### src/rtl/p4_router_pkg.sv
// Shared types for the P4 router ingress blocks: arbiter FSM states and counter width.
package p4_router_pkg;

   typedef enum logic {ING_ARB_IDLE, ING_ARB_PKT} ing_arb_state_t;

   localparam int ING_ARB_CNT_WIDTH = 32;

endpackage

### src/rtl/p4_router_rr_pick.sv
// Combinational round-robin picker: first requester strictly after 'last', wrapping N-1 -> 0.
module p4_router_rr_pick #(
   parameter int N  = 11,
   parameter int LW = $clog2(N)
) (
   input  logic [N-1:0]  req,
   input  logic [LW-1:0] last,
   output logic          any,
   output logic [LW-1:0] idx
);

   logic [2*N-1:0] dbl;
   logic [2*N-1:0] win;

   // Doubling the request vector turns the wrap into a plain window last+1 .. last+N.
   always_comb begin
      dbl = {req, req};
      win = '0;
      for (int j = 0; j < 2*N; j++) begin
         win[j] = dbl[j] && (j > int'(last)) && (j <= int'(last) + N);
      end
   end

   always_comb begin
      any = |req;
      idx = '0;
      for (int j = 2*N-1; j >= 0; j--) begin
         if (win[j]) idx = (j >= N) ? LW'(j - N) : LW'(j);
      end
   end

endmodule

### src/rtl/p4_router_vnp4_ing_arb.sv
// Packet-granular round-robin arbiter feeding the VNP4 ingress stream; zero-latency data mux.
// Optional per-port packet counters enabled by P4_ROUTER_ING_ARB_PKT_COUNT_EN.
module p4_router_vnp4_ing_arb
   import p4_router_pkg::*;
#(
   parameter int NUM_PORTS         = 11,
   parameter int DATA_BYTES        = 8,
   parameter int ING_PORT_ID_WIDTH = 4
) (
   input  logic                                   clk,
   input  logic                                   areset,
   input  logic [NUM_PORTS*DATA_BYTES*8-1:0]      s_tdata,
   input  logic [NUM_PORTS*DATA_BYTES-1:0]        s_tkeep,
   input  logic [NUM_PORTS-1:0]                   s_tlast,
   input  logic [NUM_PORTS-1:0]                   s_tvalid,
   output logic [NUM_PORTS-1:0]                   s_tready,
   output logic [DATA_BYTES*8-1:0]                m_tdata,
   output logic [DATA_BYTES-1:0]                  m_tkeep,
   output logic                                   m_tlast,
   output logic                                   m_tvalid,
   input  logic                                   m_tready,
   output logic [ING_PORT_ID_WIDTH-1:0]           user_metadata_in_ing_port,
   output logic                                   user_metadata_in_valid,
   output logic [NUM_PORTS*ING_ARB_CNT_WIDTH-1:0] pkt_count
);

   localparam int GW = $clog2(NUM_PORTS);
   localparam int DW = DATA_BYTES * 8;

   if (NUM_PORTS < 2) begin : g_chk_min
      $error("NUM_PORTS must be at least 2");
   end
   if (NUM_PORTS > 2**ING_PORT_ID_WIDTH) begin : g_chk_max
      $error("NUM_PORTS does not fit in ING_PORT_ID_WIDTH");
   end
   if (DATA_BYTES < 1) begin : g_chk_db
      $error("DATA_BYTES must be positive");
   end

   ing_arb_state_t state, state_nxt;
   logic [GW-1:0]  grant, grant_nxt;
   logic [GW-1:0]  last_grant, last_grant_nxt;
   logic           first_beat, first_beat_nxt;
   logic           pick_any;
   logic [GW-1:0]  pick_idx;
   logic           hs;

   p4_router_rr_pick #(.N(NUM_PORTS), .LW(GW)) u_pick (
      .req  (s_tvalid),
      .last (last_grant),
      .any  (pick_any),
      .idx  (pick_idx)
   );

   always_ff @(posedge clk or posedge areset) begin
      if (areset) begin
         state      <= ING_ARB_IDLE;
         grant      <= '0;
         last_grant <= GW'(NUM_PORTS - 1);
         first_beat <= 1'b1;
      end else begin
         state      <= state_nxt;
         grant      <= grant_nxt;
         last_grant <= last_grant_nxt;
         first_beat <= first_beat_nxt;
      end
   end

   assign hs = m_tvalid & m_tready;

   always_comb begin
      state_nxt      = state;
      grant_nxt      = grant;
      last_grant_nxt = last_grant;
      first_beat_nxt = first_beat;
      case (state)
         ING_ARB_IDLE: begin
            if (pick_any) begin
               grant_nxt = pick_idx;
               state_nxt = ING_ARB_PKT;
            end
         end
         ING_ARB_PKT: begin
            if (hs && m_tlast) begin
               last_grant_nxt = grant;
               first_beat_nxt = 1'b1;
               state_nxt      = ING_ARB_IDLE;
            end else if (hs) begin
               first_beat_nxt = 1'b0;
            end
         end
         default: state_nxt = ING_ARB_IDLE;
      endcase
   end

   // Outputs are forced to zero outside PKT so nothing leaks while idle or in reset.
   always_comb begin
      m_tdata  = '0;
      m_tkeep  = '0;
      m_tlast  = 1'b0;
      m_tvalid = 1'b0;
      s_tready = '0;
      if (state == ING_ARB_PKT) begin
         for (int i = 0; i < NUM_PORTS; i++) begin
            if (grant == GW'(i)) begin
               m_tdata     = s_tdata[i*DW +: DW];
               m_tkeep     = s_tkeep[i*DATA_BYTES +: DATA_BYTES];
               m_tlast     = s_tlast[i];
               m_tvalid    = s_tvalid[i];
               s_tready[i] = m_tready;
            end
         end
      end
   end

   assign user_metadata_in_ing_port = ING_PORT_ID_WIDTH'(grant);
   assign user_metadata_in_valid    = (state == ING_ARB_PKT) & m_tvalid & first_beat;

`ifdef P4_ROUTER_ING_ARB_PKT_COUNT_EN
   logic [NUM_PORTS-1:0][ING_ARB_CNT_WIDTH-1:0] cnt;

   always_ff @(posedge clk or posedge areset) begin
      if (areset) begin
         cnt <= '0;
      end else if (hs && m_tlast) begin
         cnt[grant] <= cnt[grant] + 1'b1;
      end
   end

   assign pkt_count = cnt;
`else
   assign pkt_count = '0;
`endif

endmodule

### config.mk
export PLATFORM = asap7
export DESIGN_NAME = p4_router_vnp4_ing_arb
export DESIGN_NICKNAME = d
export VERILOG_FILES = /design/src/rtl/p4_router_pkg.sv /design/src/rtl/p4_router_rr_pick.sv /design/src/rtl/p4_router_vnp4_ing_arb.sv
export SDC_FILE = /design/constraint.sdc
export NUM_CORES = 1
export LEC_CHECK = 0
export BUFFER_PORTS_ARGS = -buffer_cell BUFx2_ASAP7_75t_R
export CAP_MARGIN = 20
export CORE_AREA = 1 1 42 42.2
export CORNER = TC
export CTS_CLUSTER_DIAMETER = 25
export DETAILED_ROUTE_END_ITERATION = 10
export DIE_AREA = 0 0 43 43.2
export HOLD_SLACK_MARGIN = 5.0
export PLACE_DENSITY = 0.36
export SYNTH_ARGS = -nofsm -noshare
export SYNTH_HDL_FRONTEND = slang
export SYNTH_SLANG_ARGS = --single-unit
### constraint.sdc
# times in ps, capacitances in fF
create_clock -name clk -period 420 [get_ports clk]
set_input_delay 21 -clock clk [delete_from_list [all_inputs] [get_ports clk]]
set_output_delay 21 -clock clk [all_outputs]
set_load 5 [all_outputs]
Word level (Yosys, flattened, before mapping):

Cells that the tools add are included.

* logic and storage cells: 184
* input bits: 817
* output and inout port bits: 442
* bits in registers: 10

* add/sub/neg operators: 1
* reduce and logical (&&, ||, !) cells: 43
* eq/ne operators: 10
* magnitude comparators: 36
* multiplexer cells: 86
* bitwise gates (word level): 4

Operators with widths (number)
* $mux W64: 12
* $le A5 B32 Y1 const A: 8
* $le A6 B32 Y1 const A: 6
* $le A4 B32 Y1 const A: 4
* $mux W8: 12
* $mux W4: 21
* $le A3 B32 Y1 const A: 2
* $mux W1: 39
* $logic_and A1 B1 Y1: 37
* $gt A4 B4 Y1 const A: 8
* $le A2 B32 Y1 const A: 1
* $eq A4 B3 Y1 const B: 4
* $gt A3 B4 Y1 const A: 4
* $eq A4 B4 Y1 const B: 3
* $mux W11: 1
* $reduce_or A11 Y1: 1
* $eq A4 B2 Y1 const B: 2
* $gt A2 B4 Y1 const A: 2
* $reduce_and A2 Y1: 3
* $add A4 B4 Y5 const B: 1
* $eq A4 B1 Y1 const B: 1
* $gt A1 B4 Y1 const A: 1
* $logic_not A4 Y1: 1
* $and A1 B1 Y1: 3
* 3 further kinds: 3

Depth between registers and ports, before layout:

Gate-level depths: netlist of the first run.

* word-level depth: 24
* gate-level depth with buffers: 9
* gate-level depth less buffers: 7

Cells and area by module:

Synthesis of the first run repeated with hierarchy kept, for this count alone.

* cell total of the unflattened synthesis: 1246
* area total of the unflattened synthesis: 124.528 um^2

Modules (own cells, without submodules)
* p4_router_vnp4_ing_arb: area each 114.161 um^2, sequential area each 3.791 um^2, instances 1, cells each 1142
* p4_router_rr_pick: area each 10.366 um^2, sequential area each 0.000 um^2, instances 1, cells each 104

Worst setup path after synthesis of the first run:

OpenSTA, ideal clock, no wires.

* kind: register -> output
* from: register grant[3] (netlist: user_metadata_in_ing_port[3])
* to: output m_tdata[39]
* buffers on the path: 3
* data arrival time: 302.0 ps
* setup slack: 97.0 ps
* cell stages (with the launch flop): 9
* data required time: 399.0 ps
* cell sequence: DFFASRHQNx1 BUFx3 AND3x2 BUFx3 BUFx3 AO32x1 OR4x1 OA21x2 OA21x2

* longest elaborated chain between the ends: 13
* elaborated cells on any way between the ends: 23
* classes of those cells: eq/ne (10); mux (12); reduce/logical (1)

Ends and longest elaborated chain
* start, declared: RTL line p4_router_vnp4_ing_arb.sv:41 `logic [GW-1:0] grant, grant_nxt;`
* start signal, assigned: RTL line p4_router_vnp4_ing_arb.sv:63 `grant <= grant_nxt;`
* $logic_not A4 Y1: RTL line p4_router_vnp4_ing_arb.sv:105 `if (grant == GW'(i)) begin`
* $mux W64 (10 in series): RTL line p4_router_vnp4_ing_arb.sv:105
* $mux W64 *: RTL line p4_router_vnp4_ing_arb.sv:105
* $mux W64 *: RTL line p4_router_vnp4_ing_arb.sv:103 `if (state == ING_ARB_PKT) begin`
* end, declared: RTL line p4_router_vnp4_ing_arb.sv:17 `output logic [DATA_BYTES*8-1:0] m_tdata,`

Mark *: on every way between the ends. The rest lies on a longest branch, timed or not.

Worst setup path after layout of the first run:

* from: register grant[2] (netlist: user_metadata_in_ing_port[2])
* to: output m_tdata[8]

Same word-level chain as after synthesis.

==> reports/summary.txt, run 1 <==
Global route overflow: 0
TritonCTS Sinks: 10
Most Crowded Layer GR: M2
Area Growth Syn to Fin: 58.2%
N_diodes: 0
Pint: 1.49 mW
Clock root buffer: BUFx8
# IOs: 1259
Slew Limit Fails: 0
CP Max Fanout: 7
Crit. End Element: primary output
Gr usage total: 0.0793
Die height: 43.2 um
Setup violators final: 0
Fillers: 6976
Synthesized area per cell: 0.102 um^2
Multi-input gate area: 85.3 um^2
Flop2flop setup slack: 52 ps
First DRT Iteration DRCs: 466
Vias/cell: 7.20
Worst r2r dst: last_grant[2]
Fin. Hold Viols: 0
Die Width: 43 um
Clock network power share: 0.014
Sequential share of the synthesized area: 0.0303
Comb pwr share: 0.961
Starting density of the core: 0.0746
Residual DRC count: 0
MaxCap Viol Count: 0
Crit start category: flop
Core footprint: 1680 um^2
GP Congestion: 0.590
GRT M3 Usage: 0.142
Syn. warnings: 1
Clk slew on worst S/H paths: 12 ps
Worst Path Arrival: 398 ps
Via count: 18000
Final hold slack: 23.9 ps
Worst rel slew slack: 0.542
Reg2Reg Depth: 9
Share of post-route cells with drive strength above 1: 0.582
Drt pass-1 iters: 5
Setup CP Type: reg -> out
Net Sw Power: 1.65 mW
Drt total wl: 13500 um
Tightest Pin Transition: 147 ps
Static Leak: 168 nW
Largest net degree at the start of global routing: 75
Nets: 2935
Post-synth cell types: 35
Syn Inst Count: 1233
Die ar.: 1860 um^2
Post-Syn Area: 125 um^2
Wire per inst: 5.39 um
Global-route wire length before repair: 16000 um
WP data required: 399 ps
Port Buffers: 906
RSZ-0062 raised after global routing: true
Max IR drop VDD: 0.00301 V
M2 usage: 0.155
Antenna violation net count after detailed routing: 0
Rows: 152
Register Area: 3.79 um^2
Status: finished, final reports clean
Crit path time final: 419 ps
CTS buffer count: 3
Layout Utilization: 0.118
CTS tree: done
Share of the clock period used by the worst path: 0.997
Sequential power share: 0.025
Vias in the first global route: 16700
Final setup skew: 1.62 ps
Fmax: 2390 MHz
Switching Share: 0.525
M4 Use GR: 0.0592
Class of the worst hold path: in -> async
PwrDens: 15900 nW/um^2
DP HPWL: 11400 um
Clock Path Buffers: 2
# H-tree levels: 1
Flops & latches, synth: 10
Pwr Total: 3.15 mW
Worst r2r src: user_metadata_in_ing_port[2]
Clock latency on the worst-skew pair: 44 ps
==> cell usage after synthesis (all sizes together) <==
| library cell | instances | area (um^2) |
|---|---|---|
| BUF | 476 | 35.5 |
| AO22 | 188 | 24.7 |
| OA21 | 142 | 14.5 |
| AO221 | 91 | 13.3 |
| AO32 | 73 | 8.51 |
| OR4 | 63 | 6.43 |
| AO21 | 27 | 2.36 |
| AND2 | 24 | 2.10 |
| INV | 24 | 1.11 |
| NAND2 | 17 | 1.49 |
| AND4 | 14 | 1.43 |
| AO222 | 14 | 2.45 |
| OA22 | 13 | 1.90 |
| DFFASRHQN | 10 | 3.79 |
| AND3 | 9 | 0.802 |
| NOR2 | 9 | 0.787 |
| OR3 | 8 | 0.700 |
| OA211 | 7 | 0.816 |
| AOI21 | 6 | 0.700 |
| OR2 | 5 | 0.437 |
| OAI21 | 3 | 0.350 |
| OR5 | 3 | 0.350 |
| OAI22 | 2 | 0.292 |
| AOI221 | 1 | 0.204 |
| AOI22 | 1 | 0.146 |
| NOR3 | 1 | 0.160 |
| TIEHI | 1 | 0.0437 |
| TIELO | 1 | 0.0437 |
==> placed cells by master (no fill, tap or decap), types with 2 or more instances in the layout <==
cell type and n:
AND2x2 24, AND3x1 7, AND4x1 9, AND4x2 5
AO21x1 27, AO221x1 87, AO221x2 4, AO222x2 14
AO22x1 177, AO22x2 11, AO32x1 72, AOI21x1 6
BUFx10 4, BUFx12f 12, BUFx16f 2, BUFx2 878
BUFx3 46, BUFx4f 8, BUFx6f 45, BUFx8 5
DFFASRHQNx1 10, INVx1 19, INVx2 3, NAND2x1 17
NOR2x1 9, OA211x2 7, OA21x2 142, OA22x2 13
OAI21x1 3, OAI22x1 2, OR2x2 5, OR3x1 8
OR4x1 63, OR5x1 3, TIEHIx1 10, TIELOx1 352
==> critical path, stage by stage, from the launching register on <==
cell and delay, ps:
DFFASRHQNx1 59, BUFx6f 24, BUFx6f 18, AND4x2 20, BUFx6f 19, BUFx16f 20
BUFx3 26, AO32x1 29, AO221x1 31, OA22x2 26, AO21x1 22, OA21x2 23
BUFx2 27
==> cell type report <==
| type | instances | area share |
|---|---|---|
| clock buffer | 4 | 0.00353 |
| multi-input combinational | 721 | 0.430 |
| sequential | 10 | 0.0191 |
| timing repair buffer | 996 | 0.405 |
| inverter | 24 | 0.00589 |
| tap | 381 | 0.0561 |
| tie | 362 | 0.0799 |
==> cell families (layout without fill, tap and decap cells) <==
| kind of cell | after synthesis | after routing | share of synthesized area |
|---|---|---|---|
| flops | 10 | 10 | 0.0303 |
| other cells | 2 | 362 | 0.000698 |
| buf+inv | 500 | 1024 | 0.292 |
| simple gates | 153 | 153 | 0.117 |
| compound gates | 568 | 568 | 0.560 |
==> flip-flops by register name, summed over array words and instances, names as in the netlist <==
name and flops:
last_grant 4, state 1, user_metadata_in_ing_port 4, first_beat 1
==> metrics by stage <==
stage	instances	cell area, um^2	TNS [ps]	worst slack, ps
2_1_floorplan	1593	141	0	97.0
3_3_place_gp	2461	190	0	1.22
3_5_place_dp	2461	190	0	6.33
4_1_cts	2480	193	0	0.520
5_1_grt	2498	198	-150	-11.1
6_report	2498	198	0	1.24
==> power groups by stage <==
| stage | combinational (mW) | clock (mW) | sequential [mW] |
|---|---|---|---|
| 3_3_place_gp | 2.80 | 0 | 0.0922 |
| 3_5_place_dp | 2.79 | 0 | 0.0916 |
| 6_report | 3.02 | 0.0437 | 0.0802 |
| 2_1_floorplan | 2.02 | 0 | 0.0639 |
| 4_1_cts | 2.90 | 0.0445 | 0.0804 |
| 5_1_grt | 3.17 | 0.0459 | 0.0826 |
==> how the worst max path moves through the flow <==
stage / from / slack, ps / endpoint
3_3_place_gp: user_metadata_in_ing_port[2] / 1 / m_tdata[18]
3_5_place_dp: user_metadata_in_ing_port[1] / 6 / m_tdata[54]
4_1_cts: user_metadata_in_ing_port[3] / 0.5 / m_tkeep[7]
2_1_floorplan: user_metadata_in_ing_port[3] / 97 / m_tdata[39]
6_report: user_metadata_in_ing_port[2] / 1 / m_tdata[8]
5_1_grt: user_metadata_in_ing_port[2] / -11 / m_tdata[8]
==> metal layers <==
| metal | routed length [um] | part of all wire |
|---|---|---|
| M2 | 4690 | 0.35 |
| M3 | 5510 | 0.41 |
| M4 | 2070 | 0.15 |
| M5 | 1200 | 0.089 |
| M6 | 0 | 0 |
| M7 | 0 | 0 |
==> what timing repair did <==
action                     in CTS  in global routing
pin swaps                      14                 32
setup endpoints to repair      73                 59
hold buffers                    1                  0
cloned                          2                  7
setup buffers                  12                 11
hold endpoints to repair        4                  0
gates resized for setup        33                 96
Note: power is estimated with default switching activity, not from simulation.
==> run 2, diff against run 1 <==
==> constraint.sdc (replaced) <==
# times in ps, capacitances in fF
create_clock -name clk -period 540 [get_ports clk]
set_input_delay 27 -clock clk [delete_from_list [all_inputs] [get_ports clk]]
set_output_delay 27 -clock clk [all_outputs]
set_load 5 [all_outputs]
==> reports/summary.txt, run 2 (synthesis gave the netlist of run 1 again) <==
Status: finished, final reports clean
Die height: 43.2 um (unchanged)
TNS Setup: 0 ps (unchanged)
Final setup skew: 1.25 ps (-0.368 ps)
Crit. End Element: primary output
Largest net degree at the start of global routing: 75 (unchanged)
Die Width: 43 um (unchanged)
Worst Path Arrival: 475 ps (+77 ps)
Worst rel slew slack: 0.293 (-0.249)
Share of the clock period used by the worst path: 0.929
Commonest non-fill, non-tap cell in the layout: BUFx2
Core footprint: 1680 um^2 (unchanged)
Post CTS Setup Buffer Count: 0 (-12)
RSZ-0062 raised after global routing: false
Max IR drop VDD: 0.00254 V (-15%)
Antenna violation net count after detailed routing: 0 (unchanged)
Fmax: 1990 MHz
GP Congestion: 0.579 (-1.9%)
Clock Path Buffers: 2 (unchanged)
Area Growth Syn to Fin: 49.8%
Starting density of the core: 0.0746 (unchanged)
Crit start category: flop
Vias/cell: 7.14 (-0.80%)
Vias in the first global route: 16500 (-1.2%)
Wire per inst: 5.25 um (-2.7%)
Port Buffers: 906 (unchanged)
Tightest Pin Transition: 226 ps (+79.7 ps)
Fillers: 6949 (-0.39%)
PwrDens: 11700 nW/um^2 (-27%)
Setup violators final: 0 (unchanged)
Sequential power share: 0.034 (+0.009)
Net Sw Power: 1.21 mW (-27%)
Most frequent cells in the layout: BUFx2, TIELOx1, AO22x1
Global-route wire length before repair: 15600 um (-2.5%)
Rows: 152 (unchanged)
Setup CP Type: reg -> out
# H-tree levels: 1 (unchanged)
CP Max Fanout: 51 (+44)
Comb pwr share: 0.950 (-0.011)
Pint: 0.982 mW (-34%)
WP data required: 513 ps (+114 ps)
Crit path time final: 502 ps
Clock network power share: 0.016 (+0.002)
Clk slew on worst S/H paths: 13 ps (about the same)
Drt total wl: 12800 um (-4.8%)
Gr usage total: 0.0771 (-0.00214)
DP HPWL: 11200 um (-1.8%)
Fin. Hold Viols: 0 (unchanged)
Post-cts sizing count: 0 (-100%)
Layout Utilization: 0.112 (-0.00624)
Nets: 2881 (-1.8%)
Residual DRC count: 0 (unchanged)
N_diodes: 0 (unchanged)
Share of post-route cells with drive strength above 1: 0.561 (-0.0211)
Global route overflow: 0 (unchanged)
Drt pass-1 iters: 5 (unchanged)
MaxCap Viol Count: 0 (unchanged)
CTS tree: done
Clock root buffer: BUFx8
Static Leak: 146 nW (-13%)
Via count: 17500 (-2.9%)
Slew Limit Fails: 0 (unchanged)
# IOs: 1259 (unchanged)
Switching Share: 0.552 (+0.0264)
CTS buffer count: 3 (unchanged)
Die ar.: 1860 um^2 (unchanged)
Clock latency on the worst-skew pair: 44 ps (about the same)
Class of the worst hold path: in -> async
First DRT Iteration DRCs: 519 (+11%)
CTS Hold Buffers Added: 0 (-1)
TritonCTS Sinks: 10 (unchanged)
-- run 2: changes by cell type in the layout (fill, tap and decap cells not counted), moves of 2 or more --
cell	before	now
BUFx6f	45	12
BUFx2	878	906
BUFx3	46	21
BUFx12f	12	0
AO22x1	177	187
AO22x2	11	1
BUFx4f	8	0
AND4x1	9	14
AND4x2	5	0
AO221x1	87	91
AO221x2	4	0
BUFx16f	2	0
-- run 2: power by group through the flow --
stage	registers, mW	logic, mW	clock network, mW
finish	0.0742	2.08	0.0348
global route	0.0762	2.19	0.0363
CTS	0.0744	2.13	0.0356
detailed placement	0.0749	2.12	0
global placement	0.0749	2.13	0
floorplan	0.0497	1.57	0
-- run 2: path summary, 6_finish.rpt --
check | start | to | slack (ps) | cells past startpoint
setup / recovery | user_metadata_in_ing_port[3] | m_tkeep[5] | 38 | 7
hold / removal | areset | last_grant[2] | 9 | 2
setup reg to reg | user_metadata_in_ing_port[3] | last_grant[2] | 99 | 7
hold reg to reg | first_beat | first_beat | 75 | 2
max in group asynchronous | areset | last_grant[1] | 478 | 2
min in group clk | m_tready | first_beat | 33 | 4
-- run 2: per-stage QoR --
| stage | power, mW | setup WS, ps | hold WS (ps) | area (um^2) | cells |
|---|---|---|---|---|---|
| after floorplan | 1.62 | 211 | 28.4 | 141 | 1593 |
| after global placement | 2.20 | 90.7 | 61.5 | 187 | 2440 |
| after detailed placement | 2.20 | 83.7 | 61.0 | 187 | 2440 |
| after CTS | 2.24 | 36.5 | 12.1 | 188 | 2444 |
| after global routing | 2.30 | 3.41 | 13.5 | 188 | 2444 |
| final | 2.19 | 38.1 | 9.07 | 188 | 2444 |
-- run 2: area by class of cell --
type                            count  area [um^2]  share of cell area
Multi-Input combinational cell    721         84.9               0.452
Sequential cell                    10         3.79              0.0202
Clock buffer                        4        0.700             0.00373
Tap cell                          381         11.1              0.0592
Timing Repair Buffer              942         70.2               0.374
Tie cell                          362         15.8              0.0844
Inverter                           24         1.15             0.00614
-- run 2: routing by layer --
layer / GRT usage / vias to the layer above / wire (um)
M6: 0 / 0 / 0
M3: 0.135 / 1895 / 5100
M4: 0.0536 / 726 / 1910
M1: - / 5826 / -
M2: 0.156 / 9009 / 4590
M5: 0.0392 / 4 / 1230
M7: 0 / - / 0
-- run 2: critical path, cell delays in order, from the launching register on --
cell and delay, ps:
DFFASRHQNx1 104, AND4x1 39, BUFx6f 26, AO32x1 79
OR4x1 45, OA21x2 21, OA21x2 24, BUFx2 29
==> run 3, diff against run 2 <==
--- a/config.mk
+++ b/config.mk
@@ -7,12 +7,13 @@
 export LEC_CHECK = 0
 export BUFFER_PORTS_ARGS = -buffer_cell BUFx2_ASAP7_75t_R
 export CAP_MARGIN = 20
-export CORE_AREA = 1 1 42 42.2
+export CORE_AREA = 1 1 41.5 41.7
 export CORNER = TC
 export CTS_CLUSTER_DIAMETER = 25
 export DETAILED_ROUTE_END_ITERATION = 10
-export DIE_AREA = 0 0 43 43.2
+export DIE_AREA = 0 0 42.5 42.7
 export HOLD_SLACK_MARGIN = 5.0
+export MAX_ROUTING_LAYER = M5
 export PLACE_DENSITY = 0.36
 export SYNTH_ARGS = -nofsm -noshare
 export SYNTH_HDL_FRONTEND = slang
==> reports/summary.txt, run 3 (synthesis gave the netlist of run 1 again) <==
TritonCTS Sinks: 10 (unchanged)
Class of the worst hold path: in -> async
Flop2flop setup slack: 90 ps (-9 ps)
Slew Limit Fails: 0 (unchanged)
# IOs: 1259 (unchanged)
Bufs and invs on worst path: 3 (+1)
Area Growth Syn to Fin: 50.8%
Setup CP Type: reg -> out
Crit-path cells: INVx2 > BUFx6f > AO32x1 > AO221x1 > OA22x2 > AO21x1 > OA21x2 > BUFx2
Drt total wl: 12700 um (-1.2%)
Final hold slack: 22.2 ps (+13.2 ps)
Global route overflow: 0 (unchanged)
Fin. Hold Viols: 0 (unchanged)
Commonest non-fill, non-tap cell in the layout: BUFx2
Antenna violation net count after detailed routing: 0 (unchanged)
CP Max Fanout: 74 (+45%)
Residual DRC count: 0 (unchanged)
First DRT Iteration DRCs: 456 (-12%)
Global-route wire length before repair: 15500 um (-0.63%)
CTS tree: done
Core footprint: 1640 um^2 (-2.5%)
Fmax: 1890 MHz (-5.2%)
Via count: 17700 (+1.6%)
Clk slew on worst S/H paths: 12 ps (about the same)
Tightest Pin Transition: 276 ps (+49.7 ps)
N_diodes: 0 (unchanged)
Share of post-route cells with drive strength above 1: 0.565 (+0.00359)
Wire per inst: 5.16 um (-1.6%)
Clock latency on the worst-skew pair: 44 ps (about the same)
Final setup skew: 1.06 ps (-0.188 ps)
GP Congestion: 0.663 (+14%)
Worst rel slew slack: 0.138 (-0.155)
Largest delay share family, worst path: compound AO/OA/AOI/OAI gates
Crit path time final: 529 ps (+27.5 ps)
Share of the clock period used by the worst path: 0.980 (+0.0509)
Worst r2r src: user_metadata_in_ing_port[3]
Clock Path Buffers: 2 (unchanged)
PwrDens: 11700 nW/um^2 (+0.48%)
Max IR drop VDD: 0.00358 V (+41%)
Die ar.: 1810 um^2 (-2.3%)
Vias in the first global route: 16500 (-0.42%)
RSZ-0062 raised after global routing: false
Crit path from: user_metadata_in_ing_port[2]
CTS buffer count: 3 (unchanged)
Fillers: 6786 (-2.3%)
Clock root buffer: BUFx8
Setup violators final: 0 (unchanged)
Starting density of the core: 0.0765 (+0.00190)
Critical path's slowest cell: DFFASRHQNx1
Static Leak: 148 nW (+1.5%)
WP data required: 513 ps (about the same)
Vias/cell: 7.22 (+1.1%)
DP HPWL: 11100 um (-1.3%)
Rows: 150 (-1.3%)
Most frequent cells in the layout: BUFx2, TIELOx1, AO22x1
Worst Path Arrival: 502 ps (+27 ps)
CP max stage delay: 100 ps (-4 ps)
Port Buffers: 906 (unchanged)
Die Width: 42.5 um (-1.2%)
Largest net degree at the start of global routing: 75 (unchanged)
# H-tree levels: 1 (unchanged)
Nets: 2898 (+0.59%)
Die height: 42.7 um (-1.2%)
Drt pass-1 iters: 4 (-1)
Status: finished, final reports clean
TNS Setup: 0 ps (unchanged)
Gr usage total: 0.101 (+0.0242)
Crit start category: flop
Post CTS Setup Buffer Count: 0 (unchanged)
Crit. End Element: primary output
MaxCap Viol Count: 0 (unchanged)
[run 3: stage by stage]
| stage | area (um^2) | utilization | worst slack (ps) | power, mW | cells |
|---|---|---|---|---|---|
| floorplan | 141 | - | 211 | 1.62 | 1593 |
| global placement | 188 | 0.115 | 81.3 | 2.21 | 2451 |
| detailed placement | 188 | 0.115 | 76.9 | 2.21 | 2451 |
| CTS | 189 | 0.115 | 27.7 | 2.25 | 2456 |
| global route | 189 | 0.115 | 1.53 | 2.31 | 2456 |
| finish | 189 | 0.115 | 10.6 | 2.22 | 2456 |
[run 3: repair_timing]
action | CTS | global route
resized for setup | 0 | 0
hold endpoints to repair | 5 | 0
hold buffers | 1 | 0
[run 3: report_power, final]
part           internal [mW]  switching [mW]
Combinational          0.933            1.17
Clock                 0.0249         0.00884
Sequential            0.0374          0.0389
Total                  0.996            1.22
[run 3: per-layer routing]
metal  track usage  vias to the layer above  routed length [um]
M6               -                        0                   0
M3           0.133                     1952                4910
M4          0.0499                      705                1860
M2           0.169                     9224                4830
M1               -                     5860                   -
M7               -                        -                   0
M5          0.0340                        0                1070
[run 3: worst reg2reg max path, delay by kind of cell (launching register included)]
kind | cells | stage delay [ps]
compound gates | 4 | 165
buf+inv | 2 | 84
flops | 1 | 104
simple gates | 2 | 81
[run 3: worst paths after layout]
check,end,cells after the start
min in group clk,first_beat,4
worst max-delay path,m_tdata[49],8
worst min-delay path,state,3
worst max register to register,last_grant[2],8
max in group asynchronous,first_beat,3
worst min register to register,first_beat,2
[run 3: area by class of cell]
| cell class | instances | area (um^2) | share of cell area |
|---|---|---|---|
| Inverter | 24 | 1.15 | 0.00610 |
| Multi-Input combinational cell | 721 | 84.9 | 0.449 |
| Timing Repair Buffer | 959 | 71.6 | 0.379 |
| Tie cell | 362 | 15.8 | 0.0838 |
| Tap cell | 376 | 11.0 | 0.0580 |
| Sequential cell | 10 | 3.79 | 0.0201 |
| Clock buffer | 4 | 0.700 | 0.00370 |
